## config.mk

```make
export PLATFORM = asap7
export DESIGN_NAME = action_scheduler
export DESIGN_NICKNAME = d
export VERILOG_FILES = /design/src/rtl/action_scheduler_pkg.sv /design/src/rtl/action_scheduler_slot.sv /design/src/rtl/action_scheduler.sv
export SDC_FILE = /design/constraint.sdc
export NUM_CORES = 1
export LEC_CHECK = 0
export BUFFER_PORTS_ARGS = -buffer_cell BUFx2_ASAP7_75t_R
export CAP_MARGIN = 20
export CELL_PAD_IN_SITES_DETAIL_PLACEMENT = 1
export CELL_PAD_IN_SITES_GLOBAL_PLACEMENT = 1
export CORE_MARGIN = 2
export CORE_UTILIZATION = 42
export CORNER = BC
export DETAILED_ROUTE_END_ITERATION = 16
export GPL_TIMING_DRIVEN = 0
export MAX_ROUTING_LAYER = M5
export PLACE_DENSITY = 0.74
export SYNTH_ARGS = -nofsm -noshare
export SYNTH_HDL_FRONTEND = slang
export SYNTH_HIERARCHICAL = 1
export SYNTH_MINIMUM_KEEP_SIZE = 0
export SYNTH_SLANG_ARGS = --single-unit
```

## constraint.sdc

```tcl
# times in ps, capacitances in fF
create_clock -name CLK -period 260 [get_ports CLK]
set_input_delay 26 -clock CLK [delete_from_list [all_inputs] [get_ports CLK]]
set_output_delay 26 -clock CLK [all_outputs]
set_load 0.5 [all_outputs]
```

## src/rtl/action_scheduler_pkg.sv

```systemverilog
`default_nettype none
// ============================================================================
// Module      : action_scheduler_pkg
// Description : Shared encodings for the action scheduler: action codes,
//               player IDs, FSM states and the button priority encoder.
// Revision    : 1.0 - initial release
// ============================================================================
package action_scheduler_pkg;

    // Action codes carried on CMD_ACTION
    localparam logic [1:0] ACT_LEFT  = 2'd0;
    localparam logic [1:0] ACT_RIGHT = 2'd1;
    localparam logic [1:0] ACT_PUNCH = 2'd2;
    localparam logic [1:0] ACT_KICK  = 2'd3;

    // Player IDs carried on CMD_PLAYER
    localparam logic PLAYER_1 = 1'b0;
    localparam logic PLAYER_2 = 1'b1;

    // Arbiter FSM states
    typedef enum logic [0:0] {
        ST_IDLE  = 1'b0,
        ST_OFFER = 1'b1
    } sched_state_t;

    // Highest button index wins when several pulses arrive together.
    function automatic logic [1:0] prio_encode(input logic [3:0] act);
        logic [1:0] code;
        if (act[3])      code = ACT_KICK;
        else if (act[2]) code = ACT_PUNCH;
        else if (act[1]) code = ACT_RIGHT;
        else             code = ACT_LEFT;
        return code;
    endfunction

    function automatic logic is_attack(input logic [1:0] action);
        return (action == ACT_PUNCH) || (action == ACT_KICK);
    endfunction

endpackage
`default_nettype wire

```

## src/rtl/action_scheduler_slot.sv

```systemverilog
`default_nettype none
// ============================================================================
// Module      : player_action_slot
// Description : Per-player front end. Priority-encodes the button pulses,
//               holds one pending action (latest wins), runs the attack
//               cooldown counter and generates the BUSY / DROP flags.
// Ports       : clk, rst_n           - clock, async active-low reset
//               i_en                 - round active; low flushes pending
//               i_act[3:0]           - debounced pulses (left,right,punch,kick)
//               i_clear              - arbiter took the pending action
//               i_load_cooldown      - an attack of this player was accepted
//               i_discard_attack     - handshake of this player's command
//               o_pend_valid/action  - pending action
//               o_busy               - cooldown counter nonzero (registered)
//               o_drop               - one-cycle discard pulse
// Revision    : 1.0 - initial release
// ============================================================================
module player_action_slot
    import action_scheduler_pkg::*;
#(
    parameter int unsigned     CD_W     = 20,
    parameter logic [CD_W-1:0] COOLDOWN = 20'd1000000
) (
    input  logic       clk,
    input  logic       rst_n,
    input  logic       i_en,
    input  logic [3:0] i_act,
    input  logic       i_clear,
    input  logic       i_load_cooldown,
    input  logic       i_discard_attack,
    output logic       o_pend_valid,
    output logic [1:0] o_pend_action,
    output logic       o_busy,
    output logic       o_drop
);

    localparam logic [CD_W-1:0] C_CD_ONE = CD_W'(1);

    logic            r_pend_valid;
    logic [1:0]      r_pend_action;
    logic [CD_W-1:0] r_cd;
    logic            r_busy;
    logic            r_drop;

    logic [CD_W-1:0] w_cd_next;
    logic [1:0]      w_new_action;
    logic            w_any;
    logic            w_reject;
    logic            w_capture;
    logic            w_pend_attack;
    logic            w_discard_hit;

    assign w_any         = i_en & (|i_act);
    assign w_new_action  = prio_encode(i_act);
    // An attack arriving while the counter still runs is thrown away.
    assign w_reject      = w_any & is_attack(w_new_action) & (r_cd != '0);
    assign w_capture     = w_any & ~w_reject;
    assign w_pend_attack = r_pend_valid & is_attack(r_pend_action);
    // A queued attack behind an accepted command of the same player would
    // land inside the new animation, so it is discarded at the handshake.
    assign w_discard_hit = i_en & i_discard_attack & w_pend_attack;

    always_comb begin
        w_cd_next = r_cd;
        if (i_load_cooldown) begin
            w_cd_next = COOLDOWN;
        end else if (r_cd != '0) begin
            w_cd_next = r_cd - C_CD_ONE;
        end
    end

    // Capture is checked before clear/discard so that a pulse in the same
    // cycle as the arbiter taking the old action is never lost.
    always_ff @(posedge clk or negedge rst_n) begin
        if (!rst_n) begin
            r_pend_valid  <= 1'b0;
            r_pend_action <= ACT_LEFT;
        end else if (!i_en) begin
            r_pend_valid  <= 1'b0;
        end else if (w_capture) begin
            r_pend_valid  <= 1'b1;
            r_pend_action <= w_new_action;
        end else if (i_clear || w_discard_hit) begin
            r_pend_valid  <= 1'b0;
        end
    end

    always_ff @(posedge clk or negedge rst_n) begin
        if (!rst_n) begin
            r_cd   <= '0;
            r_busy <= 1'b0;
            r_drop <= 1'b0;
        end else begin
            r_cd   <= w_cd_next;
            r_busy <= (w_cd_next != '0);
            r_drop <= w_reject | w_discard_hit;
        end
    end

    assign o_pend_valid  = r_pend_valid;
    assign o_pend_action = r_pend_action;
    assign o_busy        = r_busy;
    assign o_drop        = r_drop;

endmodule
`default_nettype wire

```

## src/rtl/action_scheduler.sv

```systemverilog
`default_nettype none
// ============================================================================
// Module      : action_scheduler
// Description : Collects action pulses from two players, keeps one pending
//               action each and offers them round-robin on a single
//               valid/ready command port, with per-player attack cooldown.
// Ports       : CLK, RESET_N             - clock, async active-low reset
//               EN                       - round active
//               P1_ACT, P2_ACT [3:0]     - debounced pulses per player
//               CMD_READY                - engine accepts command
//               CMD_VALID/PLAYER/ACTION  - command output register
//               P1_BUSY, P2_BUSY         - cooldown running
//               P1_DROP, P2_DROP         - action discarded pulse
// Revision    : 1.0 - initial release
// ============================================================================
module action_scheduler
    import action_scheduler_pkg::*;
#(
    parameter int unsigned     CD_W     = 20,
    parameter logic [CD_W-1:0] COOLDOWN = 20'd1000000
) (
    input  logic       CLK,
    input  logic       RESET_N,
    input  logic       EN,
    input  logic [3:0] P1_ACT,
    input  logic [3:0] P2_ACT,
    input  logic       CMD_READY,
    output logic       CMD_VALID,
    output logic       CMD_PLAYER,
    output logic [1:0] CMD_ACTION,
    output logic       P1_BUSY,
    output logic       P2_BUSY,
    output logic       P1_DROP,
    output logic       P2_DROP
);

    sched_state_t r_state;
    sched_state_t w_state_next;

    logic       r_cmd_valid;
    logic       r_cmd_player;
    logic [1:0] r_cmd_action;
    logic       r_last_grant;

    logic [3:0] w_act         [2];
    logic [1:0] w_pend_action [2];
    logic [1:0] w_pend_valid;
    logic [1:0] w_busy;
    logic [1:0] w_drop;
    logic [1:0] w_clear;
    logic [1:0] w_load_cd;
    logic [1:0] w_discard;
    logic       w_sel;
    logic       w_load_cmd;
    logic       w_handshake;

    assign w_act[0] = P1_ACT;
    assign w_act[1] = P2_ACT;

    generate
        for (genvar gi = 0; gi < 2; gi++) begin : g_slot
            player_action_slot #(
                .CD_W     (CD_W),
                .COOLDOWN (COOLDOWN)
            ) u_slot (
                .clk              (CLK),
                .rst_n            (RESET_N),
                .i_en             (EN),
                .i_act            (w_act[gi]),
                .i_clear          (w_clear[gi]),
                .i_load_cooldown  (w_load_cd[gi]),
                .i_discard_attack (w_discard[gi]),
                .o_pend_valid     (w_pend_valid[gi]),
                .o_pend_action    (w_pend_action[gi]),
                .o_busy           (w_busy[gi]),
                .o_drop           (w_drop[gi])
            );
        end
    endgenerate

    always_ff @(posedge CLK or negedge RESET_N) begin
        if (!RESET_N) begin
            r_state <= ST_IDLE;
        end else begin
            r_state <= w_state_next;
        end
    end

    always_comb begin
        w_state_next = r_state;
        w_load_cmd   = 1'b0;
        w_handshake  = 1'b0;
        w_sel        = PLAYER_1;
        w_clear      = 2'b00;
        w_load_cd    = 2'b00;
        w_discard    = 2'b00;
        case (r_state)
            ST_IDLE: begin
                if (EN && (|w_pend_valid)) begin
                    // On a tie the player not served last goes first.
                    if (&w_pend_valid) begin
                        w_sel = ~r_last_grant;
                    end else begin
                        w_sel = w_pend_valid[1];
                    end
                    w_load_cmd     = 1'b1;
                    w_clear[w_sel] = 1'b1;
                    w_state_next   = ST_OFFER;
                end
            end
            ST_OFFER: begin
                if (CMD_READY) begin
                    w_handshake              = 1'b1;
                    w_discard[r_cmd_player]  = 1'b1;
                    w_load_cd[r_cmd_player]  = is_attack(r_cmd_action);
                    w_state_next             = ST_IDLE;
                end
            end
            default: begin
                w_state_next = ST_IDLE;
            end
        endcase
    end

    // Command register stays frozen through OFFER; only load and
    // handshake touch it.
    always_ff @(posedge CLK or negedge RESET_N) begin
        if (!RESET_N) begin
            r_cmd_valid  <= 1'b0;
            r_cmd_player <= PLAYER_1;
            r_cmd_action <= ACT_LEFT;
            r_last_grant <= PLAYER_2;
        end else if (w_load_cmd) begin
            r_cmd_valid  <= 1'b1;
            r_cmd_player <= w_sel;
            r_cmd_action <= w_pend_action[w_sel];
        end else if (w_handshake) begin
            r_cmd_valid  <= 1'b0;
            r_last_grant <= r_cmd_player;
        end
    end

    assign CMD_VALID  = r_cmd_valid;
    assign CMD_PLAYER = r_cmd_player;
    assign CMD_ACTION = r_cmd_action;
    assign P1_BUSY    = w_busy[0];
    assign P2_BUSY    = w_busy[1];
    assign P1_DROP    = w_drop[0];
    assign P2_DROP    = w_drop[1];

endmodule
`default_nettype wire
```

# ---- After elaboration in Yosys (flattened, before gate mapping)
# Index checks and enable logic that the tools add are counted.
# Widths: inputs -> output; s select.
dict set report totals {
  register_bits 56
  elab_cells 121
  out_inout_bits 8
}
dict set report classes {
  n_lt_le_gt_ge 5
  n_eq_ne 12
  mux 42
  n_bitwise 23
  n_reduce_logical 22
  addsub 2
}
# operator n
set op_table {}
lappend op_table {{$mux 20} 4}
lappend op_table {{$reduce_bool 20->1} 4}
lappend op_table {{$sub 20x1->20 const B} 2}
lappend op_table {{$mux 2} 13}
lappend op_table {{$mux 1} 22}
lappend op_table {{$eq 2x2->1 const B} 10}
lappend op_table {{$and 1x1->1} 14}
lappend op_table {{$reduce_and 2->1} 4}
lappend op_table {{$reduce_or 4->1} 2}
lappend op_table {{$logic_or 1x1->1} 7}
lappend op_table {{$ne 3x1->1 const B} 2}
lappend op_table {{$not 1->1} 5}
lappend op_table {{$lt 1x2->1 const B} 2}
lappend op_table {{$logic_and 1x1->1} 3}
lappend op_table {{$and 2x2->2} 1}
lappend op_table {{$demux 1 s1} 2}
lappend op_table {{$ge 1x1->1 const B} 2}
lappend op_table {{$ge 2x2->1 const B} 1}
lappend op_table {{$not 1->2} 1}
lappend op_table {{$or 1x1->1} 2}
lappend op_table {{$pmux 1 s2} 1}
lappend op_table {{$reduce_bool 2->1} 1}
lappend op_table {{$reduce_or 2->1} 1}

# ---- Logic depth before layout (Yosys ltp)
# Gate-level depths: netlist of run 1.
dict set report depth {
  depth_word 14
  depth_mapped 10
  ltp_nobuf 9
}

# ---- Hierarchy
# The synthesis of run 1 kept the hierarchy.
# module n_inst cells_each area_each_um2 seq_area_each_um2
set modules_own_cells {}
lappend modules_own_cells {player_action_slot 2 140 20.733 9.477}
lappend modules_own_cells {action_scheduler 1 37 4.855 2.274}

# ---- Least setup slack after synthesis of run 1
# Ideal clock, no wire load.
dict set report synth_timing {
  kind {register -> register}
  startpoint {reg r_state}
  endpoint {reg g_slot[1].u_slot.r_busy}
  period_less_slack_ps 248.5
  required_ps 254.0
  setup_slack_ps 11.5
  setup_time_ps 6.0
  stages_incl_launch_ff 11
  arrival_time_ps 242.5
  n_path_buf 1
  path_cell_list {DFFASRHQNx1 > INVx1 > AND3x1 > NAND2x1 > INVx1 > BUFx2 > INVx1 > AND4x1 > AOI22x1 > OR5x1 > OR4x1}
}
dict set report synth_between {
  elab_chain_len 3
}
# element line
set synth_rtl {}
lappend synth_rtl {{start, declared} action_scheduler.sv:37} ;# sched_state_t r_state;
lappend synth_rtl {{start signal, assigned} action_scheduler.sv:85} ;# r_state <= w_state_next;
lappend synth_rtl {{$mux 2} action_scheduler.sv:97} ;# case (r_state)
lappend synth_rtl {{via w_load_cd[1]} action_scheduler.sv:51} ;# logic [1:0] w_load_cd;
lappend synth_rtl {{$mux 20} action_scheduler_slot.sv:65} ;# if (i_load_cooldown) begin
lappend synth_rtl {{via g_slot[1].u_slot.w_cd_next[6]} action_scheduler_slot.sv:45} ;# logic [CD_W-1:0] w_cd_next;
lappend synth_rtl {{$reduce_bool 20->1} action_scheduler_slot.sv:95} ;# r_busy <= (w_cd_next != '0);
lappend synth_rtl {{end signal, assigned} action_scheduler_slot.sv:95}
lappend synth_rtl {{end, declared} action_scheduler_slot.sv:42} ;# logic r_busy;
# The timed path passes the listed nets, and every way through them passes these cells.
# A chain may end at the register's enable or synchronous reset.

# ---- Final worst setup path of run 1
# Ends and elaborated chain as after synthesis.

==> results of run 1 <==
-- per-stage QoR --
| step | cell area (um^2) | power, W |
|---|---|---|
| floorplan | 48.6 | 0.000943 |
| global placement | 52.2 | 0.00100 |
| detailed placement | 52.2 | 0.00101 |
| CTS | 53.0 | 0.00115 |
| global route | 53.3 | 0.00119 |
| finish | 53.3 | 0.00115 |
-- sequential cells by signal (all words and copies together), names as in the netlist --
name,flops
g_slot.u_slot/o_busy,2
g_slot.u_slot/r_cd,40
g_slot.u_slot/o_pend_action,4
CMD_VALID,1
g_slot.u_slot/o_pend_valid,2
r_last_grant,1
g_slot.u_slot/o_drop,2
CMD_PLAYER,1
CMD_ACTION,2
r_state,1
-- worst paths after layout --
kind                       slack (ps)                                end  cells past startpoint
setup / recovery                    9            g_slot[1].u_slot/o_busy                     10
hold / removal                      4           g_slot[0].u_slot/r_cd[5]                      1
setup reg to reg                    9            g_slot[1].u_slot/o_busy                     10
hold reg to reg                    46                       r_last_grant                      1
max in group asynchronous         166                       r_last_grant                      1
min in group CLK                    5  g_slot[1].u_slot/o_pend_action[0]                      3
-- cell usage after synthesis, types with 4 or more instances --
cell and count:
AND3x1_ASAP7_75t_R 35, INVx1_ASAP7_75t_R 36, OR3x1_ASAP7_75t_R 8, OA21x2_ASAP7_75t_R 15, NAND2x1_ASAP7_75t_R 19, AND2x4_ASAP7_75t_R 4
BUFx2_ASAP7_75t_R 5, AO21x1_ASAP7_75t_R 19, OR2x2_ASAP7_75t_R 5, DFFASRHQNx1_ASAP7_75t_R 56, OAI21x1_ASAP7_75t_R 5, AND2x2_ASAP7_75t_R 20
AOI21x1_ASAP7_75t_R 8, AND4x1_ASAP7_75t_R 19, XNOR2x2_ASAP7_75t_R 16, NOR2x1_ASAP7_75t_R 9
-- power breakdown --
part | switching (W) | internal, W
clock | 0.000111 | 0.0000338
sequential | 0.000137 | 0.000438
combinational | 0.000182 | 0.000251
total | 0.000430 | 0.000723
-- cells in the final DEF (no fill, tap or decap), types with 4 or more instances in the layout --
cell type / n
DFFASRHQNx1_ASAP7_75t_R: 56
TIEHIx1_ASAP7_75t_R: 56
AND3x1_ASAP7_75t_R: 35
INVx1_ASAP7_75t_R: 34
BUFx2_ASAP7_75t_R: 33
AND2x2_ASAP7_75t_R: 20
NAND2x1_ASAP7_75t_R: 19
AO21x1_ASAP7_75t_R: 19
AND4x1_ASAP7_75t_R: 19
XNOR2x2_ASAP7_75t_R: 16
OA21x2_ASAP7_75t_R: 15
NOR2x1_ASAP7_75t_R: 9
AOI21x1_ASAP7_75t_R: 8
OR3x1_ASAP7_75t_R: 8
OAI21x1_ASAP7_75t_R: 5
OR2x2_ASAP7_75t_R: 5
AND2x4_ASAP7_75t_R: 4
-- kinds of logic (layout without fill, tap and decap cells) --
kind of cell	Yosys count	after routing	share of synthesized area
XOR/XNOR	20	20	0.0696
flip-flops	56	56	0.458
AO/OA/AOI/OAI	59	59	0.134
other	3	56	0.00283
AND/OR/NAND/NOR	134	134	0.282
buffers and inverters	45	78	0.0532
-- area by class of cell --
class                      instances  area [um^2]  area share
buffer                             9        0.889      0.0167
clock buffer                       5        0.365     0.00684
clock inverter                     3        0.219     0.00410
inverter                          36         1.60      0.0301
multi-input combinational        213         22.5       0.422
sequential                        56         21.2       0.398
tap                               76         2.22      0.0416
tie                               56         2.45      0.0459
timing repair buffer              25         1.85      0.0347
-- timing repair --
item                                   CTS  global route
hold buffers                             2             2
setup endpoints to repair                2             2
endpoints found under the hold margin    2             2
gates resized for setup                  2             0
setup buffers                            0             2
-- metal layers --
metal / vias up / wire [um]
M1: 1201 / -
M2: 1866 / 370
M3: 101 / 450
M4: 13 / 57
M5: 0 / 18
M6: 0 / 0
M7: - / 0
-- worst register-to-register path, delay by kind of cell (launching register included) --
kind | cells | stage delay (ps)
and+or+nand+nor | 5 | 117
DFF | 1 | 53
AOI/OAI and AO/OA | 1 | 11
buffers and inverters | 4 | 68
==> flow_summary.toml, run 1 <==
[global_routing]
grt_m3_use = 0.107
global_route_wire_length_before_repair_um = 1490
busiest_layer = "M2"
grt_max_degree = 57
use_m2 = 0.119
overflow = 0
grt_pass1_vias = 3055
grt.total_usage = 0.0694
globalRoutem4Util = 0.0207

[timing]
layout_worst_path_cycle_share = 0.965
final-hold-violation-count = 0
slew_viol_final = 0
slew_headroom = 0.344
setup_violations = 0
skew_ps = 5.94
worst_pin_slew_ps = 210
grt_setup_unrepaired = "no"
final.setup.tns_ps = 0
layout_min_cycle_time_ps = 251
finalWorstSetupSlack_ps = 9.13
whs_ps = 4.49
fmax_ghz = 3.99

[worst_setup_path]
end_kind = "flip-flop"
worstPathCellList = "INVx1 > AND3x1 > NAND2x1 > INVx1 > BUFx2 > INVx2 > AND4x1 > AOI22x1 > OR5x1 > OR4x1"
timing.critical_path.arrival_ps = 295
critPathKind = "reg -> reg"
start_kind = "flip-flop"
setup.worst_path.start = "r_state"
critical_path_most_common_cell = "INVx1_ASAP7_75t_R"
cp_data_required_time_ps = 304
cp_slowest_cell = "DFFASRHQNx1_ASAP7_75t_R"
critical_path_buf_inv_count = 4
crit_family = "simple AND/OR/NAND/NOR gates"
critical_path.max_stage_delay_ps = 53
r2r_path_start = "r_state"
worst-path-max-fanout = 10

[synthesis]
syn_area_um2 = 46.3
postSynthCellCount = 317
synth_async_sr_flop_share = 1.00
synth.area.top_cells = "DFFASRHQNx1_ASAP7_75t_R (46%), AND3x1_ASAP7_75t_R (6.6%), XNOR2x2_ASAP7_75t_R (5.5%)"
synth_top_cell_area_share = 0.458
yosys.area.top_type = "DFFASRHQNx1_ASAP7_75t_R"
yosysWarningCount = 34
synth_flop_cell = "DFFASRHQNx1_ASAP7_75t_R"
synth.lib_cells_used.distinct = 35
ys_seq_area_frac = 0.458
flip_flop_and_latch_count_after_synthesis = 56
avgSynthCellArea_um2 = 0.146

[floorplan]
fp.dieArea_um2 = 210
dieHeight_um = 14.5
placement_rows = 38
io-pin-count = 20
floorplan.core_area_um2 = 107
die_outline_width_um = 14.5
floorplan.initialDensity = 0.433

[clock_network]
clock_path_buffers = 2
tritoncts = "built"
path_clk_slew_ps = 40
cts.sink_count = 56
clockRootBuffer = "BUFx2_ASAP7_75t_R"
clk_latency_ps = 46
cts_buffers = 5
h-tree-depth = 2

[job]
max_cap_viol_count = 0

[detailed_routing]
drc = 0
via_count = 3181
detail_route.first_pass.iterations = 2
detail_route.wirelength_um = 897
drt-wirelength-per-cell_um = 1.87
avgViaCountPerCell = 6.64
route.antenna.remaining_nets = 0
detailed_route_iter0_violations = 89

[placed_design]
place.detailed.instances = 465
place.detailed.hpwl_um = 669
place_congestion = 0.587
detailedPlace.worstSlack_ps = -10.9
buffer_ports.inserted = 19

[power]
power_density_nw_per_um2 = 21600
power.static_leakage_nw = 28.5
vdd.ir_drop.worst_mv = 6.34

[cells_and_area]
filler_cell_count = 734
final_cells = 479
utilization = 0.499
design.final.nets = 414
n_antenna_cell = 0
drive_gt1_frac = 0.298
area.growth.synth_to_final_pct = 15.1

[run_status]
status = "completed"

[hold_path]
holdCritPathClass = "in -> async"
(Power assumes the default switching activity.)
==> run 2, diff against run 1 <==
Settings changed: CORE_MARGIN 2 to 1, SYNTH_HIERARCHICAL 1 to not set, SYNTH_MINIMUM_KEEP_SIZE 0 to not set.
Clock period 260 ps to 290 ps, I/O delays scaled along.
==> flow_summary.toml, run 2 <==
[power]
power.clock.fraction = 0.127
power.static_leakage_nw = 26.8
vdd.ir_drop.worst_mv = 5.71
power.share.combinational = 0.411
power_switching_share = 0.374
power_report.internal_total_w = 0.000671
power_density_nw_per_um2 = 20300
power_switching_w = 0.000401
power.share.sequential = 0.461

[timing]
grt_setup_unrepaired = "no"
setup_violations = 0
slew_viol_final = 0
slew_headroom = 0.397
fmax_ghz = 3.78
worst_pin_slew_ps = 193
final.setup.tns_ps = 0
finalWorstSetupSlack_ps = 25.6
skew_ps = 5.50
final-hold-violation-count = 0
whs_ps = 6.40
layout_min_cycle_time_ps = 264
layout_worst_path_cycle_share = 0.912

[clock_network]
post_cts_resize_count = 0
postCtsSetupRepairBufs = 0
cts_buffers = 5
clock_path_buffers = 2
h-tree-depth = 2
cts.sink_count = 56
tritoncts = "built"
clk_latency_ps = 44
path_clk_slew_ps = 36
clockRootBuffer = "BUFx2_ASAP7_75t_R"

[synthesis]
avgSynthCellArea_um2 = 0.149
synth_top_cell_area_share = 0.461
postSynthCellCount = 308
synth_flop_cell = "DFFASRHQNx1_ASAP7_75t_R"
synth_async_sr_flop_share = 1.00
yosys.area.top_type = "DFFASRHQNx1_ASAP7_75t_R"
synth.area.top_cells = "DFFASRHQNx1_ASAP7_75t_R (46%), AND2x2_ASAP7_75t_R (5.1%), OA21x2_ASAP7_75t_R (4.9%)"
most_frequent_cell_after_synthesis = "DFFASRHQNx1_ASAP7_75t_R"
syn_area_um2 = 46.0
netlist_top_cells_count = "DFFASRHQNx1_ASAP7_75t_R (56), INVx1_ASAP7_75t_R (28), AND2x2_ASAP7_75t_R (27)"
synth.lib_cells_used.distinct = 33
flip_flop_and_latch_count_after_synthesis = 56
ys_seq_area_frac = 0.461
yosysWarningCount = 1

[hold_path]
whs_path_depth = 4
holdCritStartpoint = "P2_ACT[1]"
holdCritPathClass = "in -> reg"
worstHoldEndpoint = "g_slot[1].u_slot.o_pend_action[0]"

[detailed_routing]
drt-wirelength-per-cell_um = 1.79
via_count = 3110
route.antenna.remaining_nets = 0
detail_route.wirelength_um = 838
detail_route.first_pass.iterations = 3
avgViaCountPerCell = 6.66
detailed_route_iter0_violations = 62
drc = 0

[floorplan]
io-pin-count = 20
die_outline_width_um = 12.5
placement_rows = 38
fp.dieArea_um2 = 155
dieHeight_um = 12.5
floorplan.core_area_um2 = 107
floorplan.initialDensity = 0.430

[placed_design]
buffer_ports.inserted = 18
place.detailed.instances = 457
detailedPlace.worstSlack_ps = 30.0
place_congestion = 0.571
place.detailed.hpwl_um = 636

[global_routing]
global_route_wire_length_before_repair_um = 1400
grt.total_usage = 0.0904
grt_max_degree = 57
overflow = 0
grt_pass1_vias = 2936

[cells_and_area]
max_flop_register = "g_slot.u_slot.r_cd"
n_antenna_cell = 0
highest_count_cells_in_the_layout_ignoring_fill_and_taps = "DFFASRHQNx1_ASAP7_75t_R (56), TIEHIx1_ASAP7_75t_R (56), BUFx2_ASAP7_75t_R (31)"
area.growth.synth_to_final_pct = 14.7
largest_register_ff_count = 40
drive_gt1_frac = 0.294
final_cells = 467
utilization = 0.494
design.final.nets = 402

[worst_setup_path]
r2r_path_start = "g_slot[1].u_slot.r_cd[3]"
critPathKind = "reg -> reg"
setup.worst_path.start = "g_slot[1].u_slot.r_cd[3]"
reg2reg_setup_slack_ps = 26
start_kind = "flip-flop"
worst_flop_to_flop_path_endpoint = "g_slot[1].u_slot.o_busy"
timing.critical_path.arrival_ps = 305
end_kind = "flip-flop"
r2r.worst_path.cells = 8
worst-path-max-fanout = 10
cp_data_required_time_ps = 331

[job]
max_cap_viol_count = 0

[run_status]
status = "completed"
## run 2: cell types whose count changed in the layout (fill, tap and decap cells not counted), sizes merged, moves of 4 or more
cell | before | now
AND4 | 22 | 16
OAI21 | 5 | 10
NOR2 | 9 | 16
INV | 39 | 29
AO21 | 21 | 14
AOI21 | 8 | 15
AND3 | 35 | 21
NAND2 | 20 | 16
OA21 | 15 | 22
OA211 | 2 | 6
## run 2: logic make-up after synthesis
group | share of synthesized area
AO/OA/AOI/OAI | 0.179
XOR/XNOR | 0.0488
adder cells (fa/ha/maj) | 0.00285
buffers and inverters | 0.0453
flip-flops | 0.461
other | 0.000951
AND/OR/NAND/NOR | 0.262
## run 2: how the worst max path moves through the flow
| stage | to |
|---|---|
| floorplan | g_slot[1].u_slot.o_busy |
| global placement | g_slot[1].u_slot.o_busy |
| detailed placement | g_slot[1].u_slot.o_busy |
| CTS | g_slot[1].u_slot.o_busy |
| global route | g_slot[1].u_slot.o_busy |
| finish | g_slot[1].u_slot.o_busy |
## run 2: per-stage QoR
step	area (um^2)	total power [W]
5_1_grt	52.8	0.00111
3_5_place_dp	51.9	0.000942
6_report	52.8	0.00107
3_3_place_gp	51.9	0.000935
2_1_floorplan	48.4	0.000875
4_1_cts	52.6	0.00108
## run 2: critical path, cell delays in order, from the launching register on
cell and delay (ps):
DFFASRHQNx1_ASAP7_75t_R 59, AND5x2_ASAP7_75t_R 42, AND3x1_ASAP7_75t_R 23, BUFx6f_ASAP7_75t_R 16
AOI21x1_ASAP7_75t_R 18, BUFx6f_ASAP7_75t_R 21, OA21x2_ASAP7_75t_R 14, OR5x1_ASAP7_75t_R 33
OR5x1_ASAP7_75t_R 30
## run 2: cell type report
type | instances | area [um^2]
Buffer | 9 | 0.860
Clock buffer | 7 | 0.612
Clock inverter | 1 | 0.0875
Fill cell | 707 | 54.2
Inverter | 28 | 1.22
Multi-Input combinational cell | 214 | 22.6
Sequential cell | 56 | 21.2
Tap cell | 76 | 2.22
Tie cell | 56 | 2.45
Timing Repair Buffer | 20 | 1.46
## run 2: power groups by stage
stage                     combinational [W]  clock [W]  sequential (W)
after detailed placement           0.000439          0        0.000503
after global placement             0.000434          0        0.000501
after global routing               0.000461   0.000148        0.000503
after floorplan                    0.000387          0        0.000489
final                              0.000441   0.000137        0.000495
after CTS                          0.000440   0.000141        0.000495
## run 2: what timing repair did
item                       CTS  global route
hold buffers                 0             2
setup endpoints to repair    0             0
hold endpoints to repair     0             1
## run 2: metal layers
metal	vias to the layer above	routed length [um]	track usage	share of wire
M1	1192	-	-	-
M4	27	36	0.0139	0.043
M2	1789	329	0.152	0.39
M7	-	0	-	0
M3	102	450	0.153	0.54
M5	0	21	0.0165	0.025
M6	0	0	-	0
==> run 3, diff against run 2 <==
Settings changed: ABC_AREA set to 1.
==> flow_summary.toml, run 3 <==
[cells_and_area]
final_area_um2 = 59.0
n_antenna_cell = 0
filler_cell_count = 820
design.final.nets = 470
highest_count_cells_in_the_layout_ignoring_fill_and_taps = "DFFASRHQNx1_ASAP7_75t_R (56), TIEHIx1_ASAP7_75t_R (56), INVx1_ASAP7_75t_R (53)"
largest_register_ff_count = 40
area.growth.synth_to_final_pct = 13.4
drive_gt1_frac = 0.216
max_flop_register = "g_slot.u_slot.r_cd"
final_cells = 539

[synthesis]
synth_top_cell_area_share = 0.408
syn_area_um2 = 52.1
yosys.area.top_type = "DFFASRHQNx1_ASAP7_75t_R"
synth_async_sr_flop_share = 1.00
most_frequent_cell_after_synthesis = "DFFASRHQNx1_ASAP7_75t_R"
ys_seq_area_frac = 0.408
netlist_top_cells_count = "DFFASRHQNx1_ASAP7_75t_R (56), INVx1_ASAP7_75t_R (53), NAND2x1_ASAP7_75t_R (52)"
yosysWarningCount = 1
postSynthCellCount = 378
flip_flop_and_latch_count_after_synthesis = 56
avgSynthCellArea_um2 = 0.138
synth.lib_cells_used.distinct = 27
synth.area.top_cells = "DFFASRHQNx1_ASAP7_75t_R (41%), NAND2x1_ASAP7_75t_R (8.7%), NOR2x1_ASAP7_75t_R (7.4%)"
synth_flop_cell = "DFFASRHQNx1_ASAP7_75t_R"

[clock_network]
path_clk_slew_ps = 23
clock_path_buffers = 2
cts_buffers = 5
post_cts_resize_count = 0
clockRootBuffer = "BUFx4_ASAP7_75t_R"
cts_hold_repair.buffers = 0
tritoncts = "built"
cts.sink_count = 56
clk_latency_ps = 46
h-tree-depth = 2
postCtsSetupRepairBufs = 0

[timing]
final.setup.tns_ps = 0
final-hold-violation-count = 0
layout_worst_path_cycle_share = 0.881
setup_violations = 0
slew_headroom = 0.415
whs_ps = 5.60
grt_setup_unrepaired = "no"
fmax_ghz = 3.91
slew_viol_final = 0
layout_min_cycle_time_ps = 256
worst_pin_slew_ps = 187
skew_ps = 4.05

[detailed_routing]
drt-wirelength-per-cell_um = 1.67
detailed_route_iter0_violations = 52
detail_route.wirelength_um = 900
route.antenna.remaining_nets = 0
detail_route.first_pass.iterations = 2
avgViaCountPerCell = 6.01
via_count = 3241
drc = 0

[floorplan]
dieHeight_um = 13.1
io-pin-count = 20
placement_rows = 40
die_outline_width_um = 13.1
fp.dieArea_um2 = 173
floorplan.initialDensity = 0.436
floorplan.core_area_um2 = 120

[worst_setup_path]
end_kind = "flip-flop"
worstPathCellList = "NAND2x2 > NOR2x2 > NAND2x2 > NOR2x2 > NAND2x2 > INVx4 > AO21x2 > NAND3x1 > NOR2x1 > NAND2x2"
critPathKind = "reg -> reg"
timing.critical_path.arrival_ps = 290
cp_slowest_cell = "DFFASRHQNx1_ASAP7_75t_R"
critical_path.max_stage_delay_ps = 59
critical_path_most_common_cell = "NAND2x2_ASAP7_75t_R"
start_kind = "flip-flop"
crit_family = "simple AND/OR/NAND/NOR gates"
critical_path_buf_inv_count = 1
cp_data_required_time_ps = 325
worst-path-max-fanout = 10

[global_routing]
overflow = 0
grt_max_degree = 57
grt_pass1_vias = 3245
grt.total_usage = 0.0856
global_route_wire_length_before_repair_um = 1530

[power]
power_switching_share = 0.415
power_density_nw_per_um2 = 20800
vdd.ir_drop.worst_mv = 7.42
power_w = 0.00123
power_report.internal_total_w = 0.000718
power.static_leakage_nw = 30.1
power.clock.fraction = 0.135
power.share.sequential = 0.390
power_switching_w = 0.000509
power.share.combinational = 0.475

[placed_design]
place.detailed.instances = 531
post_dp_cell_area_um2 = 58.1
place.detailed.hpwl_um = 706
buffer_ports.inserted = 18
place_congestion = 0.535

[job]
max_cap_viol_count = 0

[run_status]
status = "completed"

[hold_path]
holdCritPathClass = "in -> reg"
==> run 3: kinds of logic after synthesis <==
kind of cell / synth area share
other: 0.000840
flip-flops: 0.408
AO/OA/AOI/OAI: 0.143
XOR/XNOR: 0.0739
buffers and inverters: 0.0582
AND/OR/NAND/NOR: 0.316
==> run 3: path summary, 6_finish.rpt <==
kind | from | end | slack (ps) | depth (start not counted)
max reg2reg | g_slot[0].u_slot.r_cd[0] | g_slot[0].u_slot.o_busy | 34 | 10
min | CMD_READY | r_state | 6 | 3
max | g_slot[0].u_slot.r_cd[0] | g_slot[0].u_slot.o_busy | 34 | 10
min reg2reg | g_slot[0].u_slot.r_cd[19] | g_slot[0].u_slot.r_cd[19] | 45 | 1
max in group asynchronous | RESET_N | r_last_grant | 212 | 1
min in group asynchronous | RESET_N | g_slot[1].u_slot.r_cd[11] | 18 | 1
==> run 3: layer usage <==
metal | vias to the layer above | part of all wire | routed length, um | track usage
M7 | - | 0 | 0 | -
M6 | 0 | 0 | 0 | -
M5 | 0 | 0.014 | 13 | 0.0128
M4 | 15 | 0.041 | 37 | 0.0160
M3 | 77 | 0.53 | 476 | 0.139
M2 | 1851 | 0.41 | 373 | 0.151
M1 | 1298 | - | - | -
==> run 3: worst min-delay path, stage by stage <==
cell and delay, ps:
BUFx2_ASAP7_75t_R 12, INVx1_ASAP7_75t_R 7, AO21x1_ASAP7_75t_R 16
==> run 3: through the flow <==
| stage | setup WS, ps | util |
|---|---|---|
| 2_1_floorplan | 57.9 | - |
| 5_1_grt | 21.5 | 0.494 |
| 6_report | 34.4 | 0.494 |
| 3_5_place_dp | 37.8 | 0.486 |
| 3_3_place_gp | 38.5 | 0.486 |
| 4_1_cts | 35.7 | 0.494 |
==> run 3: power groups by stage <==
stage / Combinational (W) / Sequential (W) / Clock (W)
2_1_floorplan: 0.000533 / 0.000474 / 0
3_3_place_gp: 0.000579 / 0.000485 / 0
3_5_place_dp: 0.000585 / 0.000488 / 0
4_1_cts: 0.000587 / 0.000480 / 0.000170
5_1_grt: 0.000615 / 0.000486 / 0.000177
6_report: 0.000583 / 0.000478 / 0.000165
==> run 3: final cells by class <==
type                       instances  area, um^2  area share
timing repair buffer              18        1.31      0.0222
clock inverter                     2       0.160     0.00272
tie                               56        2.45      0.0415
buffer                             6       0.452     0.00765
tap                               80        2.33      0.0395
inverter                          57        2.58      0.0437
clock buffer                       6       0.744      0.0126
sequential                        56        21.2       0.360
multi-input combinational        258        27.8       0.471
